`config.mk`:
```
export PLATFORM = ihp-sg13g2
export DESIGN_NAME = sequence_fp_adder
export DESIGN_NICKNAME = d
export VERILOG_FILES = /design/src/rtl/sequence_fp_adder.sv
export SDC_FILE = /design/constraint.sdc
export NUM_CORES = 1
export LEC_CHECK = 0
export BUFFER_PORTS_ARGS = -buffer_cell sg13g2_buf_2
export CELL_PAD_IN_SITES_DETAIL_PLACEMENT = 2
export CELL_PAD_IN_SITES_GLOBAL_PLACEMENT = 2
export CORE_MARGIN = 20
export CORE_UTILIZATION = 41
export CTS_CLUSTER_DIAMETER = 200
export CTS_CLUSTER_SIZE = 6
export DETAILED_ROUTE_END_ITERATION = 10
export HOLD_SLACK_MARGIN = 0.02
export MAX_ROUTING_LAYER = Metal4
export PLACE_DENSITY_LB_ADDON = 0.1
export REMOVE_ABC_BUFFERS = 1
export SLEW_MARGIN = 5
export SYNTH_ARGS = -nofsm -noshare
export SYNTH_HDL_FRONTEND = slang
export SYNTH_SLANG_ARGS = --single-unit
```
`constraint.sdc`:
```
create_clock -name clk_i -period 3.5 [get_ports clk_i]
set_clock_uncertainty 0.05 [all_clocks]
set_input_delay 1.05 -clock clk_i [delete_from_list [all_inputs] [get_ports clk_i]]
set_output_delay 1.05 -clock clk_i [all_outputs]
set_load 0.03 [all_outputs]
```
`src/rtl/sequence_fp_adder.sv`:
```
// Multi-cycle floating-point add/subtract unit with round-to-nearest-even.
// Operands and results use valid/ready handshakes; denormal inputs are treated as zero.
module sequence_fp_adder #(
  parameter int EXP_W  = 8,
  parameter int MANT_W = 23
) (
  input  logic                    clk_i,
  input  logic                    rst_i,
  input  logic [EXP_W+MANT_W:0]   a_i,
  input  logic [EXP_W+MANT_W:0]   b_i,
  input  logic                    op_i,
  input  logic                    vld_i,
  output logic                    rdy_o,
  output logic [EXP_W+MANT_W:0]   res_o,
  output logic [2:0]              status_o,
  output logic                    vld_o,
  input  logic                    rdy_i
);
  localparam int W  = 1 + EXP_W + MANT_W;
  localparam int SW = MANT_W + 4;
  localparam int LW = $clog2(SW + 1);
  localparam int XW = EXP_W + 2;
  localparam logic [EXP_W-1:0] SAT  = EXP_W'(MANT_W + 3);
  localparam logic [EXP_W-1:0] EMAX = '1;
  localparam logic [W-1:0] QNAN =
    {1'b0, {EXP_W{1'b1}}, 1'b1, {(MANT_W-1){1'b0}}};

  localparam logic [2:0] IDLE  = 3'd0;
  localparam logic [2:0] ALIGN = 3'd1;
  localparam logic [2:0] ADD   = 3'd2;
  localparam logic [2:0] NORM  = 3'd3;
  localparam logic [2:0] ROUND = 3'd4;
  localparam logic [2:0] OUT   = 3'd5;

  logic [2:0]       state;
  logic [W-1:0]     a_q, b_q;
  logic             op_q;
  logic             sgn_q, sub_q, nz_q, spec_q;
  logic [EXP_W-1:0] exp_q;
  logic [SW-1:0]    ml_q, ms_q;
  logic [W-1:0]     sres_q;
  logic [2:0]       sst_q;
  logic [SW:0]      sum_q;
  logic [SW-1:0]    mn_q;
  logic [XW-1:0]    en_q;
  logic             zero_q, uf_q;
  logic [W-1:0]     res_q;
  logic [2:0]       st_q;

  function automatic logic [LW-1:0] lzc(input logic [SW-1:0] v);
    lzc = LW'(SW);
    for (int i = 0; i < SW; i++)
      if (v[i]) lzc = LW'(SW - 1 - i);
  endfunction

  logic             sa, sb, sl, swap;
  logic [EXP_W-1:0] ea, eb, el, es, dif, sh;
  logic [MANT_W-1:0] fa, fb;
  logic [SW-1:0]    ga, gb, gl, gs, mask, gsh;
  logic             a_nan, b_nan, a_inf, b_inf, nan, inf, sticky;
  logic [W-1:0]     sp_res;
  logic [2:0]       sp_st;

  always_comb begin
    sa = a_q[W-1];
    sb = b_q[W-1] ^ op_q;
    ea = a_q[W-2:MANT_W];
    eb = b_q[W-2:MANT_W];
    fa = a_q[MANT_W-1:0];
    fb = b_q[MANT_W-1:0];
    ga = (ea != '0) ? {1'b1, fa, 3'b000} : '0;
    gb = (eb != '0) ? {1'b1, fb, 3'b000} : '0;
    a_nan = (ea == EMAX) && (fa != '0);
    b_nan = (eb == EMAX) && (fb != '0);
    a_inf = (ea == EMAX) && (fa == '0);
    b_inf = (eb == EMAX) && (fb == '0);
    nan = a_nan || b_nan || (a_inf && b_inf && (sa != sb));
    inf = a_inf || b_inf;
    sp_res = nan ? QNAN : {a_inf ? sa : sb, EMAX, {MANT_W{1'b0}}};
    sp_st = nan ? 3'b001 : 3'b000;
    swap = {eb, gb} > {ea, ga};
    el = swap ? eb : ea;
    es = swap ? ea : eb;
    gl = swap ? gb : ga;
    gs = swap ? ga : gb;
    sl = swap ? sb : sa;
    dif = el - es;
    sh = (dif > SAT) ? SAT : dif;
    // bits pushed past the guard positions collapse into sticky
    mask = ~({SW{1'b1}} << sh);
    sticky = |(gs & mask);
    gsh = (gs >> sh) | {{(SW-1){1'b0}}, sticky};
  end

  logic [LW-1:0] lz;
  logic [SW-1:0] mn_c;
  logic [XW-1:0] en_c;
  logic          zero_c, uf_c;

  always_comb begin
    lz = lzc(sum_q[SW-1:0]);
    if (sum_q[SW]) begin
      mn_c = {sum_q[SW:2], sum_q[1] | sum_q[0]};
      en_c = {2'b00, exp_q} + XW'(1);
    end else begin
      mn_c = sum_q[SW-1:0] << lz;
      en_c = {2'b00, exp_q} - XW'(lz);
    end
    zero_c = (sum_q == '0);
    uf_c = en_c[XW-1] || (en_c == '0);
  end

  logic              up, inx, ovf;
  logic [MANT_W+1:0] rnd;
  logic [MANT_W-1:0] mf;
  logic [XW-1:0]     ef;
  logic [W-1:0]      res_c;
  logic [2:0]        st_c;

  always_comb begin
    up  = mn_q[2] & (mn_q[1] | mn_q[0] | mn_q[3]);
    inx = |mn_q[2:0];
    rnd = {1'b0, mn_q[SW-1:3]} + {{(MANT_W+1){1'b0}}, up};
    ef  = rnd[MANT_W+1] ? en_q + XW'(1) : en_q;
    mf  = rnd[MANT_W+1] ? rnd[MANT_W:1] : rnd[MANT_W-1:0];
    ovf = (ef[XW-1:EXP_W] != '0) || (ef[EXP_W-1:0] == EMAX);
    if (spec_q) begin
      res_c = sres_q;
      st_c  = sst_q;
    end else if (zero_q) begin
      res_c = {nz_q, {(W-1){1'b0}}};
      st_c  = 3'b000;
    end else if (uf_q) begin
      res_c = {sgn_q, {(W-1){1'b0}}};
      st_c  = 3'b100;
    end else if (ovf) begin
      res_c = {sgn_q, EMAX, {MANT_W{1'b0}}};
      st_c  = 3'b110;
    end else begin
      res_c = {sgn_q, ef[EXP_W-1:0], mf};
      st_c  = {inx, 2'b00};
    end
  end

  always_ff @(posedge clk_i) begin
    if (rst_i) begin
      state <= IDLE;
      res_q <= '0;
      st_q  <= '0;
    end else begin
      unique case (state)
        IDLE: if (vld_i) begin
          a_q   <= a_i;
          b_q   <= b_i;
          op_q  <= op_i;
          state <= ALIGN;
        end
        ALIGN: begin
          sgn_q  <= sl;
          exp_q  <= el;
          ml_q   <= gl;
          ms_q   <= gsh;
          sub_q  <= (sa != sb);
          nz_q   <= (ea == '0) && (eb == '0) && sa && sb;
          spec_q <= nan || inf;
          sres_q <= sp_res;
          sst_q  <= sp_st;
          state  <= ADD;
        end
        ADD: begin
          sum_q <= sub_q ? {1'b0, ml_q} - {1'b0, ms_q}
                         : {1'b0, ml_q} + {1'b0, ms_q};
          state <= NORM;
        end
        NORM: begin
          mn_q   <= mn_c;
          en_q   <= en_c;
          zero_q <= zero_c;
          uf_q   <= uf_c;
          state  <= ROUND;
        end
        ROUND: begin
          res_q <= res_c;
          st_q  <= st_c;
          state <= OUT;
        end
        OUT: if (rdy_i) state <= IDLE;
        default: state <= IDLE;
      endcase
    end
  end

  assign rdy_o    = (state == IDLE);
  assign vld_o    = (state == OUT);
  assign res_o    = res_q;
  assign status_o = st_q;
endmodule

```
======== Word level (Yosys, flattened, before mapping) ========
Cells that the tools add are included.
word-level totals
  bits in registers ....................... 271
  bits of input ports ..................... 69
  output and inout bits ................... 37
  word-level logic and storage cells ...... 142
operators by class
  $add $sub $neg .......................... 7
  $lt $le $gt $ge ......................... 2
  eq/ne operators ......................... 11
  shift operators ......................... 3
  muxes and demuxes ....................... 54
  bitwise operators ....................... 9
  reduce and logical (&&, ||, !) cells .... 34
operators with widths
  kind                   number
  $mux 5                 26
  $mux 27                4
  $mux 32                2
  $mux 31                2
  $logic_not 23->1       2
  $mux 23                2
  $reduce_bool 23->1     2
  $gt 35x35->1           1
  $add 27x27->28         1
  $logic_not 28->1       1
  $mux 28                1
  $sub 27x27->28         1
  $and 27x27->27         1
  $not 27->27            1
  $or 27x1->27           1
  $reduce_or 27->1       1
  $shl 27x5->27          1
  $shl 27x8->27 const A  1
  $shr 27x8->27          1
  $mux 26                1
  $add 24x1->25          1
  $eq 8x8->1 const B     3
  $mux 8                 3
  $mux 10                2
  28 further kinds       58

======== Logic depth before layout (Yosys ltp) ========
Gate-level depths: netlist of run 1.
  depth after elaboration ................. 31
  gate-level depth with buffers ........... 28
  gate-level depth less buffers ........... 18

======== Least setup slack after synthesis of run 1 ========
No wires, ideal clock.
  path kind ............................... register -> register
  from .................................... register a_q[23]
  to ...................................... register ms_q[2]
  setup time .............................. 122 ps
  arrival time ............................ 3045 ps
  setup slack ............................. 283 ps
  cell stages (with the launch flop) ...... 27
  clock period less this slack ............ 3217 ps
  cell sequence ........................... dfrbpq_1 > buf_8 > or4_1 > buf_4 > o21ai_1 > buf_1 > a22oi_1 > or4_1 > a221oi_1 > o21ai_1 > o21ai_1 > a21oi_1 > a21oi_2 > buf_8 > and4_1 > a221oi_1 > buf_4 > a221oi_1 > buf_4 > and2_1 > buf_8 > buf_16 > mux4_1 > mux2_2 > o21ai_1 > a221oi_1 > mux2_1
between the ends
  cells in the longest elaborated chain, start to end .. 9
  elaborated cells on any way between the ends .. 11
  those cells by class .................... 1 x add/sub; 2 x order compare; 1 x shift; 5 x mux; 1 x bitwise; 1 x reduce/logical
RTL lines
  element                           line    RTL
  from (decl)                       36      logic [W-1:0] a_q, b_q;
  from (signal assigned)            153     a_q <= a_i;
  $reduce_bool 8->1                 71      ga = (ea != '0) ? {1'b1, fa, 3'b000} : '0;
  $mux 27                           71
  $gt 35x35->1                      81      swap = {eb, gb} > {ea, ga};
  $mux 8, on equally long branches  82, 83
  $sub 8x8->8                       87      dif = el - es;
  $gt 8x5->1                        88      sh = (dif > SAT) ? SAT : dif;
  $mux 8                            88
  $shr 27x8->27 *                   92      gsh = (gs >> sh) | {{(SW-1){1'b0}}, sticky};
  $or 27x1->27 *                    92
  to (signal assigned)              162     ms_q <= gsh;
  to (decl)                         40      logic [SW-1:0] ml_q, ms_q;
Mark *: on every way between the ends. The rest lies on a longest branch, timed or not.
A chain may end at the register's enable or synchronous reset.

======== Worst setup path after layout of run 1 ========
  from .................................... register a_q[30]
  to ...................................... register ms_q[6]
The elaborated chain is that of the path after synthesis.

==> impl_metrics.py, run 1 <==
metrics = {
    "run_status": {
        "run_status": "finished with violations",
        "failed_checks": "negative setup slack",
    },
    "sta": {
        "drv_slew": 0,
        "timing.hold.ws_ns": 0.2378,
        "grt_setup_unrepaired": "true",
        "fmaxAchievable_mhz": 260.0,
        "max_slew.worst_pin.slew_ns": 0.5825,
        "period_needed_ns": 3.846,
        "setup-violations-final": 27,
        "fin_tns_setup_ns": -6.309,
        "final_min_period_over_clock_period": 1.099,
        "slew_headroom": 0.7677,
        "worst_slack_ns": -0.3460,
        "drv_fanout": 0,
        "final-hold-violation-count": 0,
    },
    "final_layout": {
        "utilization_after_layout": 0.4982,
        "layout_commonest_cell": "buf_1",
        "nets": 2889,
        "finalInstanceArea_sq_mm": 0.03953,
        "area_delta_synth_final_pct": 19.37,
        "antenna_cells": 0,
        "register_area_sq_mm": 0.01153,
        "drive_gt1_frac": 0.1284,
        "most_frequent_cells_in_the_layout": "361 x buf_1, 256 x o21ai_1, 235 x tiehi",
        "n_fill_cell": 5157,
        "multi_input_area_sq_mm": 0.01810,
    },
    "yosys": {
        "ys_seq_elements": 235,
        "share_of_yosys_cell_area_claimed_by_the_top_area_cell_type": 0.3476,
        "synth_largest_area_cell": "dfrbpq_1",
        "syn_avg_cell_area_sq_um": 14.71,
        "synth.yosys.seq_area_share": 0.3476,
        "yosys.cell_types.count": 42,
        "synth_area_leaders": "dfrbpq_1 35%, mux2_1 10%, o21ai_1 7.0%",
        "synth_area_sq_mm": 0.03312,
        "postSynth.topFlopCell": "dfrbpq_1",
        "cells_after_synth": 2251,
        "yosys_warnings": 1,
    },
    "power": {
        "report.power.total_mw": 19.36,
        "power_density_mw_per_mm2": 489.8,
        "vdd_ir_drop_max_mv": 12.98,
        "power.static_leakage_nw": 2658,
    },
    "die": {
        "overall_die_area_sq_mm": 0.1051,
        "start_util": 0.4174,
        "well_tap_count": 0,
        "die-width_um": 324.2,
        "boundaryPins": 106,
        "die_height_um": 324.2,
        "core-area_sq_mm": 0.07935,
        "std_cell_rows": 74,
    },
    "worst_setup_path": {
        "reg2regPathDepth": 25,
        "timing.critical_path.arrival_ns": 3.94,
        "worst_setup_path_startpoint": "a_q[30]",
        "critical_path_class": "register to register",
        "crit-reg2reg-launch": "a_q[30]",
        "required_time_reported_for_the_critical_path_endpoint_ns": 3.60,
        "worst_r2r_endpoint": "ms_q[6]",
        "start_kind": "register",
        "reg2reg_slack_ns": -0.35,
        "endpoint_kind": "register",
        "worst-path-max-fanout": 8,
        "critical_path.endpoint": "ms_q[6]",
    },
    "global_route": {
        "grt_start_max_net_pins": 9,
        "grt_pass1_wl_mm": 134.0,
        "grt_util_all_layers": 0.1480,
        "overflow": 0,
        "number_of_antenna_violations_at_the_first_check_in_global_routing": 0,
        "via_count_of_the_first_global_routing_pass": 18390,
    },
    "drt": {
        "vias": 17880,
        "wl_metal3_mm": 34.36,
        "drc_violations": 0,
        "highest-signal-layer": "Metal4",
        "postRouteAntennaNets": 0,
        "initialDrtViolationCount": 1115,
        "drt-metal2-wl_mm": 52.29,
        "vias_per_cell": 6.341,
        "drt_wl_total_mm": 92.06,
        "routedWlPerCell_um": 32.65,
        "metal4_wirelength_mm": 5.409,
        "drt_pre_antenna_iters": 5,
    },
    "clock_tree": {
        "cts_root_buf": "buf_16",
        "total_cts_buffers": 49,
        "cts_tree": "built",
        "register_clock_pin_slew_on_the_reported_worst_setup_and_hold_paths_ns": 0.02,
        "clock_tree.buffer_depth": 3,
        "cts_htree_levels": 3,
        "cts.sinks": 235,
        "clkLatencyLatePin_ns": 0.28,
    },
    "placement": {
        "portBuffers": 105,
        "routability_congestion_estimate": 0.6282,
        "dpl-instance-area_sq_mm": 0.03594,
        "hpwl_mm": 71.99,
    },
    "min_path": {
        "worst_hold_path_type": "register to register",
    },
    "job": {
        "max_cap_viol_count": 0,
    },
}
[worst min-delay path by stage]
stage | end | depth (start not counted) | start | slack (ns)
floorplan | mn_q[1] | 2 | mn_q[1] | 0.21
global placement | mn_q[1] | 2 | mn_q[1] | 0.22
detailed placement | ms_q[19] | 2 | ms_q[19] | 0.24
CTS | res_o[8] | 2 | res_o[8] | 0.24
global route | ms_q[8] | 2 | ms_q[8] | 0.26
finish | res_o[8] | 2 | res_o[8] | 0.24
[metal layers]
layer / vias up / global-route usage
Metal1: 8856 / -
Metal2: 8482 / 0.2906
Metal3: 545 / 0.1460
Metal4: 0 / 0.007921
Metal5: - / -
[where the power goes]
group / switching, mW / internal (mW) / total (mW)
clock network: 0.950 / 2.04 / 2.99
logic: 5.91 / 4.93 / 10.8
registers: 0.754 / 4.78 / 5.53
[state kept, by name (all words and copies together), names as in the netlist, 8 cells and up]
register,cells
ml_q,24
res_o,32
b_q,32
mn_q,27
exp_q,8
ms_q,27
sum_q,28
en_q,10
a_q,32
[cell families after synthesis]
logic type | synth area share
AOI/OAI and AO/OA | 0.1602
xor gates and xnor gates | 0.05348
buffers and inverters | 0.1129
DFF | 0.3476
muxes | 0.1301
other | 0.0002192
and+or+nand+nor | 0.1954
[worst max-delay path: stages (launching register included)]
cell and delay [ns]:
dfrbpq_2 0.18, or4_2 0.35, buf_8 0.12, o21ai_1 0.14, a22oi_1 0.15, or4_1 0.24
a221oi_1 0.16, o21ai_1 0.18, o21ai_1 0.08, a21oi_1 0.11, a21oi_2 0.13, buf_8 0.13
buf_8 0.07, mux2_1 0.18, a221oi_1 0.24, a221oi_1 0.11, buf_1 0.10, nand2b_1 0.06
buf_8 0.10, buf_2 0.09, buf_8 0.08, mux4_1 0.24, nand2b_1 0.11, o21ai_1 0.06
a221oi_1 0.12, o21ai_1 0.10
[layout make-up]
class,count,area share
inverters,106,0.01460
clock inverters,2,0.0004131
tie cells,235,0.04314
flip-flops and latches,235,0.2917
repair buffers,587,0.1360
multi-input cells,1606,0.4580
clock buffers,49,0.05622
[synthesized netlist by cell type, types with 2 or more instances]
cell	instances
a21o_1	25
a21oi_1	135
a21oi_2	2
a221oi_1	42
a22oi_1	74
and2_1	31
and3_1	9
and4_1	11
and4_2	4
buf_1	201
buf_16	3
buf_2	28
buf_4	40
buf_8	31
dfrbpq_1	235
inv_1	106
mux2_1	186
mux4_1	24
nand2_1	209
nand2_2	4
nand2b_1	46
nand3_1	46
nand3b_1	8
nand4_1	31
nor2_1	165
nor2_2	7
nor2b_1	28
nor3_1	63
nor3_2	5
nor4_1	35
nor4_2	3
o21ai_1	256
or2_1	15
or2_2	2
or3_1	7
or4_1	8
xnor2_1	92
xor2_1	30
[per-stage QoR]
step	cells	setup WS [ns]
floorplan	2182	-1.820
detailed placement	2675	-0.2018
global placement	2675	-0.06766
global route	2820	-0.5112
finish	2820	-0.3460
CTS	2761	-0.04132
[repair_timing]
action / CTS / global route
resized for setup: 20 / 101
endpoints found under the setup margin: 26 / 54
pin swaps: 32 / 79
endpoints found under the hold margin: 0 / 0
setup buffers: 35 / 66
hold buffers: 0 / 0
(Power assumes the default switching activity.)
==> run 2: changes to the inputs <==
- SKIP_CTS_REPAIR_TIMING: unset -> 1
==> impl_metrics.py, run 2 (synthesized netlist as in run 1, its figures left out) <==
metrics = {
    "sta": {
        "max_slew.worst_pin.slew_ns": 0.5944,
        "worst_slack_ns": -0.2074,
        "drv_fanout": 0,
        "final-hold-violation-count": 0,
        "fmaxAchievable_mhz": 269.7,
        "fin_tns_setup_ns": -2.355,
        "final_min_period_over_clock_period": 1.059,
        "grt_setup_unrepaired": "true",
        "slew_headroom": 0.7630,
        "drv_slew": 0,
        "period_needed_ns": 3.707,
        "setup-violations-final": 23,
    },
    "die": {
        "boundaryPins": 106,
        "std_cell_rows": 74,
        "well_tap_count": 0,
        "die_height_um": 324.2,
        "overall_die_area_sq_mm": 0.1051,
        "die-width_um": 324.2,
        "core-area_sq_mm": 0.07935,
        "start_util": 0.4174,
    },
    "min_path": {
        "hp-start": "res_o[8]",
        "worst_hold_path_type": "register to register",
        "timing.hold.worst_endpoint": "res_o[8]",
        "hold_path_depth": 2,
    },
    "worst_setup_path": {
        "required_time_reported_for_the_critical_path_endpoint_ns": 3.61,
        "start_kind": "register",
        "timing.critical_path.arrival_ns": 3.81,
        "endpoint_kind": "register",
        "crit-reg2reg-launch": "a_q[23]",
        "worst-path-max-fanout": 8,
        "reg2regPathDepth": 22,
        "reg2reg_slack_ns": -0.21,
        "worst_r2r_endpoint": "ms_q[2]",
        "critical_path_class": "register to register",
    },
    "placement": {
        "place_worst_setup_slack_ns": -0.2018,
        "routability_congestion_estimate": 0.6282,
        "portBuffers": 105,
        "hpwl_mm": 71.99,
        "dpl-instance-area_sq_mm": 0.03594,
    },
    "drt": {
        "drt_wl_total_mm": 88.27,
        "vias": 17580,
        "vias_per_cell": 6.304,
        "routedWlPerCell_um": 31.66,
        "initialDrtViolationCount": 1150,
        "drc_violations": 0,
        "postRouteAntennaNets": 0,
        "drt_pre_antenna_iters": 5,
    },
    "power": {
        "vdd_ir_drop_max_mv": 11.42,
        "power_switching_mw": 7.373,
        "power_density_mw_per_mm2": 482.6,
        "power_frac_comb": 0.549,
        "share_clk_of_total_power": 0.158,
        "power.share.switching": 0.3908,
        "p_int_mw": 11.49,
        "power.sequential.fraction": 0.293,
        "power.static_leakage_nw": 2672,
    },
    "clock_tree": {
        "clkLatencyLatePin_ns": 0.27,
        "total_cts_buffers": 49,
        "register_clock_pin_slew_on_the_reported_worst_setup_and_hold_paths_ns": 0.02,
        "cts_tree": "built",
        "cts_htree_levels": 3,
        "cts.sinks": 235,
        "cts_root_buf": "buf_16",
        "clock_tree.buffer_depth": 3,
    },
    "final_layout": {
        "antenna_cells": 0,
        "drive_gt1_frac": 0.1198,
        "nets": 2857,
        "layout_commonest_cell": "buf_1",
        "area_delta_synth_final_pct": 18.05,
        "n_fill_cell": 5192,
        "finalInstanceArea_sq_mm": 0.03910,
        "most_frequent_cells_in_the_layout": "351 x buf_1, 256 x o21ai_1, 235 x tiehi",
    },
    "global_route": {
        "grt_start_max_net_pins": 9,
        "number_of_antenna_violations_at_the_first_check_in_global_routing": 0,
        "grt_util_all_layers": 0.1452,
        "grt_pass1_wl_mm": 131.8,
        "via_count_of_the_first_global_routing_pass": 18220,
        "overflow": 0,
    },
    "run_status": {
        "failed_checks": "negative setup slack",
        "run_status": "finished with violations",
    },
    "job": {
        "max_cap_viol_count": 0,
    },
}
-- run 2: worst max path at each step --
stage,start,end,depth (start not counted)
6_report,a_q[23],ms_q[2],22
5_1_grt,a_q[25],ms_q[2],23
4_1_cts,a_q[23],ms_q[2],23
3_5_place_dp,a_q[23],ms_q[2],23
3_3_place_gp,a_q[27],ms_q[2],23
2_1_floorplan,a_q[27],ms_q[2],18
-- run 2: layout make-up --
cell class	count	area (sq um)	share of cell area
sequential	235	11530	0.2950
inverter	106	577.0	0.01476
clock buffer	49	2223	0.05685
tie	235	1706	0.04362
timing repair buffer	555	4973	0.1272
multi-input combinational	1606	18070	0.4622
clock inverter	2	16.33	0.0004177
-- run 2: routing by layer --
layer,global-route usage,routed length [um]
Metal5,-,0
Metal4,0.007358,4303
Metal3,0.1436,33370
Metal2,0.2850,50590
-- run 2: per-stage QoR --
| step | total power, mW | utilization | std cells | hold WS [ns] |
|---|---|---|---|---|
| 4_1_cts | 18.33 | 0.4811 | 2726 | 0.2428 |
| 2_1_floorplan | 11.68 | - | 2182 | 0.2105 |
| 3_5_place_dp | 15.31 | 0.4529 | 2675 | 0.2357 |
| 6_report | 18.87 | 0.4927 | 2788 | 0.2378 |
| 3_3_place_gp | 14.93 | 0.4529 | 2675 | 0.2235 |
| 5_1_grt | 20.02 | 0.4927 | 2788 | 0.2596 |
-- run 2: power groups by stage --
stage / logic (mW) / clock network [mW] / registers (mW)
after floorplan: 6.38 / 0 / 5.30
after global placement: 9.43 / 0 / 5.50
after detailed placement: 9.76 / 0 / 5.54
after CTS: 9.80 / 3.01 / 5.52
after global routing: 11.3 / 3.12 / 5.64
final: 10.4 / 2.98 / 5.53
-- run 2: worst max-delay path, stage by stage, from the launching register on --
cell and delay [ns]:
dfrbpq_1 0.20, nor4_2 0.16, buf_1 0.15, buf_4 0.15, a21oi_2 0.07, a22oi_1 0.16, o21ai_1 0.10, a21oi_1 0.10
nand4_1 0.24, o21ai_1 0.18, a21oi_2 0.09, a21oi_2 0.12, buf_1 0.11, and4_1 0.17, o21ai_1 0.13, a221oi_1 0.28
and2_2 0.20, buf_16 0.10, mux4_1 0.24, mux2_2 0.16, o21ai_1 0.19, a221oi_1 0.12, mux2_1 0.13
==> run 3: changes to the inputs <==
--- a/config.mk
+++ b/config.mk
@@ -6,8 +6,7 @@
 export NUM_CORES = 1
 export LEC_CHECK = 0
-export BUFFER_PORTS_ARGS = -buffer_cell sg13g2_buf_2
+export BUFFER_PORTS_ARGS = -buffer_cell sg13g2_buf_4
 export CELL_PAD_IN_SITES_DETAIL_PLACEMENT = 2
 export CELL_PAD_IN_SITES_GLOBAL_PLACEMENT = 2
-export CORE_MARGIN = 20
 export CORE_UTILIZATION = 41
 export CTS_CLUSTER_DIAMETER = 200
==> constraint.sdc (replaced) <==
create_clock -name clk_i -period 3.5 [get_ports clk_i]
set_clock_uncertainty 0.05 [all_clocks]
set_input_delay 0.35 -clock clk_i [delete_from_list [all_inputs] [get_ports clk_i]]
set_output_delay 0.35 -clock clk_i [all_outputs]
set_load 0.03 [all_outputs]
==> impl_metrics.py, run 3 (synthesized netlist as in run 1, its figures left out) <==
metrics = {
    "job": {
        "max_cap_viol_count": 0,
    },
    "min_path": {
        "worst_hold_path_type": "primary input to register",
    },
    "sta": {
        "drv_slew": 0,
        "max_slew.worst_pin.slew_ns": 0.5088,
        "timing.hold.ws_ns": 0.1936,
        "grt_setup_unrepaired": "true",
        "period_needed_ns": 3.778,
        "final-hold-violation-count": 0,
        "slew_headroom": 0.7971,
        "fmaxAchievable_mhz": 264.7,
        "drv_fanout": 0,
        "worst_slack_ns": -0.2782,
        "fin_tns_setup_ns": -4.574,
        "setup-violations-final": 27,
        "final_min_period_over_clock_period": 1.079,
    },
    "placement": {
        "dpl-instance-area_sq_mm": 0.03646,
        "placed_cells_incl_taps": 2660,
        "routability_congestion_estimate": 0.6542,
        "portBuffers": 105,
        "hpwl_mm": 70.86,
        "place_worst_setup_slack_ns": -0.2996,
    },
    "drt": {
        "postRouteAntennaNets": 0,
        "drt_pre_antenna_iters": 5,
        "drc_violations": 0,
        "vias": 17630,
        "initialDrtViolationCount": 1173,
        "drt_wl_total_mm": 89.38,
        "vias_per_cell": 6.336,
        "routedWlPerCell_um": 32.12,
    },
    "power": {
        "power_density_mw_per_mm2": 480.6,
        "report.power.total_mw": 19.12,
        "power.static_leakage_nw": 2656,
        "power.sequential.fraction": 0.289,
        "share_clk_of_total_power": 0.157,
        "p_int_mw": 11.60,
        "power.share.switching": 0.3931,
        "vdd_ir_drop_max_mv": 23.65,
        "power_frac_comb": 0.554,
        "power_switching_mw": 7.516,
    },
    "clock_tree": {
        "cts_root_buf": "buf_16",
        "clock_tree.buffer_depth": 3,
        "cts_tree": "built",
        "cts.sinks": 235,
        "register_clock_pin_slew_on_the_reported_worst_setup_and_hold_paths_ns": 0.02,
        "cts_htree_levels": 3,
        "clkLatencyLatePin_ns": 0.28,
        "total_cts_buffers": 49,
    },
    "final_layout": {
        "antenna_cells": 0,
        "most_frequent_cells_in_the_layout": "338 x buf_1, 256 x o21ai_1, 235 x tiehi",
        "nets": 2852,
        "area_delta_synth_final_pct": 20.12,
        "utilization_after_layout": 0.5013,
        "finalNonFillerCells": 2783,
        "layout_commonest_cell": "buf_1",
        "drive_gt1_frac": 0.1232,
        "finalInstanceArea_sq_mm": 0.03978,
    },
    "global_route": {
        "overflow": 0,
        "grt_pass1_wl_mm": 131.5,
        "number_of_antenna_violations_at_the_first_check_in_global_routing": 0,
        "grt_start_max_net_pins": 9,
        "via_count_of_the_first_global_routing_pass": 18220,
        "grt_util_all_layers": 0.1505,
    },
    "die": {
        "die_height_um": 319.2,
        "boundaryPins": 106,
        "well_tap_count": 0,
        "overall_die_area_sq_mm": 0.1019,
        "start_util": 0.4174,
        "die-width_um": 319.2,
        "core-area_sq_mm": 0.07935,
        "std_cell_rows": 74,
    },
    "run_status": {
        "failed_checks": "negative setup slack",
        "run_status": "finished with violations",
    },
    "worst_setup_path": {
        "worst_setup_path_startpoint": "a_q[23]",
        "critical_path.endpoint": "ms_q[5]",
        "reg2reg_slack_ns": -0.28,
        "crit-reg2reg-launch": "a_q[23]",
        "required_time_reported_for_the_critical_path_endpoint_ns": 3.60,
        "worst_r2r_endpoint": "ms_q[5]",
        "reg2regPathDepth": 24,
        "critical_path_class": "register to register",
        "worst-path-max-fanout": 8,
        "timing.critical_path.arrival_ns": 3.88,
        "start_kind": "register",
        "endpoint_kind": "register",
    },
}
## run 3: worst min path at each step
stage,end,startpoint,slack (ns),depth (start not counted)
floorplan,mn_q[1],mn_q[1],0.21,2
CTS,state[0],rdy_i,0.14,2
global placement,mn_q[1],mn_q[1],0.22,2
global route,state[0],rdy_i,0.14,2
detailed placement,mn_q[1],mn_q[1],0.23,2
finish,state[0],rdy_i,0.19,2
## run 3: final cells by class
type / instances / area [sq um]
fill: 5155 / 39570
timing repair buffer: 550 / 5645
tie: 235 / 1706
multi-input combinational: 1606 / 18090
sequential: 235 / 11520
inverter: 106 / 580.6
clock inverter: 2 / 16.33
clock buffer: 49 / 2223
## run 3: layer usage
| metal | vias to the layer above | global-route usage | routed length, um |
|---|---|---|---|
| Metal5 | - | - | 0 |
| Metal3 | 513 | 0.1481 | 33740 |
| Metal1 | 8810 | - | - |
| Metal4 | 0 | 0.008026 | 4944 |
| Metal2 | 8311 | 0.2960 | 50700 |
## run 3: worst max-delay path, cell delays in order, from the launching register on
cell and delay [ns]:
dfrbpq_1 0.18, buf_1 0.09, nor4_1 0.18, buf_2 0.18
a21oi_1 0.12, a22oi_1 0.13, o21ai_1 0.10, a21oi_1 0.13
nand4_1 0.24, o21ai_1 0.15, a21oi_1 0.10, a21oi_2 0.19
buf_8 0.14, mux2_1 0.19, xnor2_1 0.16, a22oi_1 0.21
nand2b_1 0.14, buf_8 0.10, buf_16 0.08, buf_1 0.07
mux2_1 0.18, o21ai_1 0.14, nand2_2 0.12, o21ai_1 0.15
a21o_1 0.14
## run 3: power by group through the flow
stage	sequential, mW	combinational (mW)	clock [mW]
2_1_floorplan	5.30	6.38	0
3_3_place_gp	5.52	9.35	0
3_5_place_dp	5.56	9.68	0
4_1_cts	5.54	9.73	3.02
5_1_grt	5.65	11.4	3.14
6_report	5.52	10.6	3.00
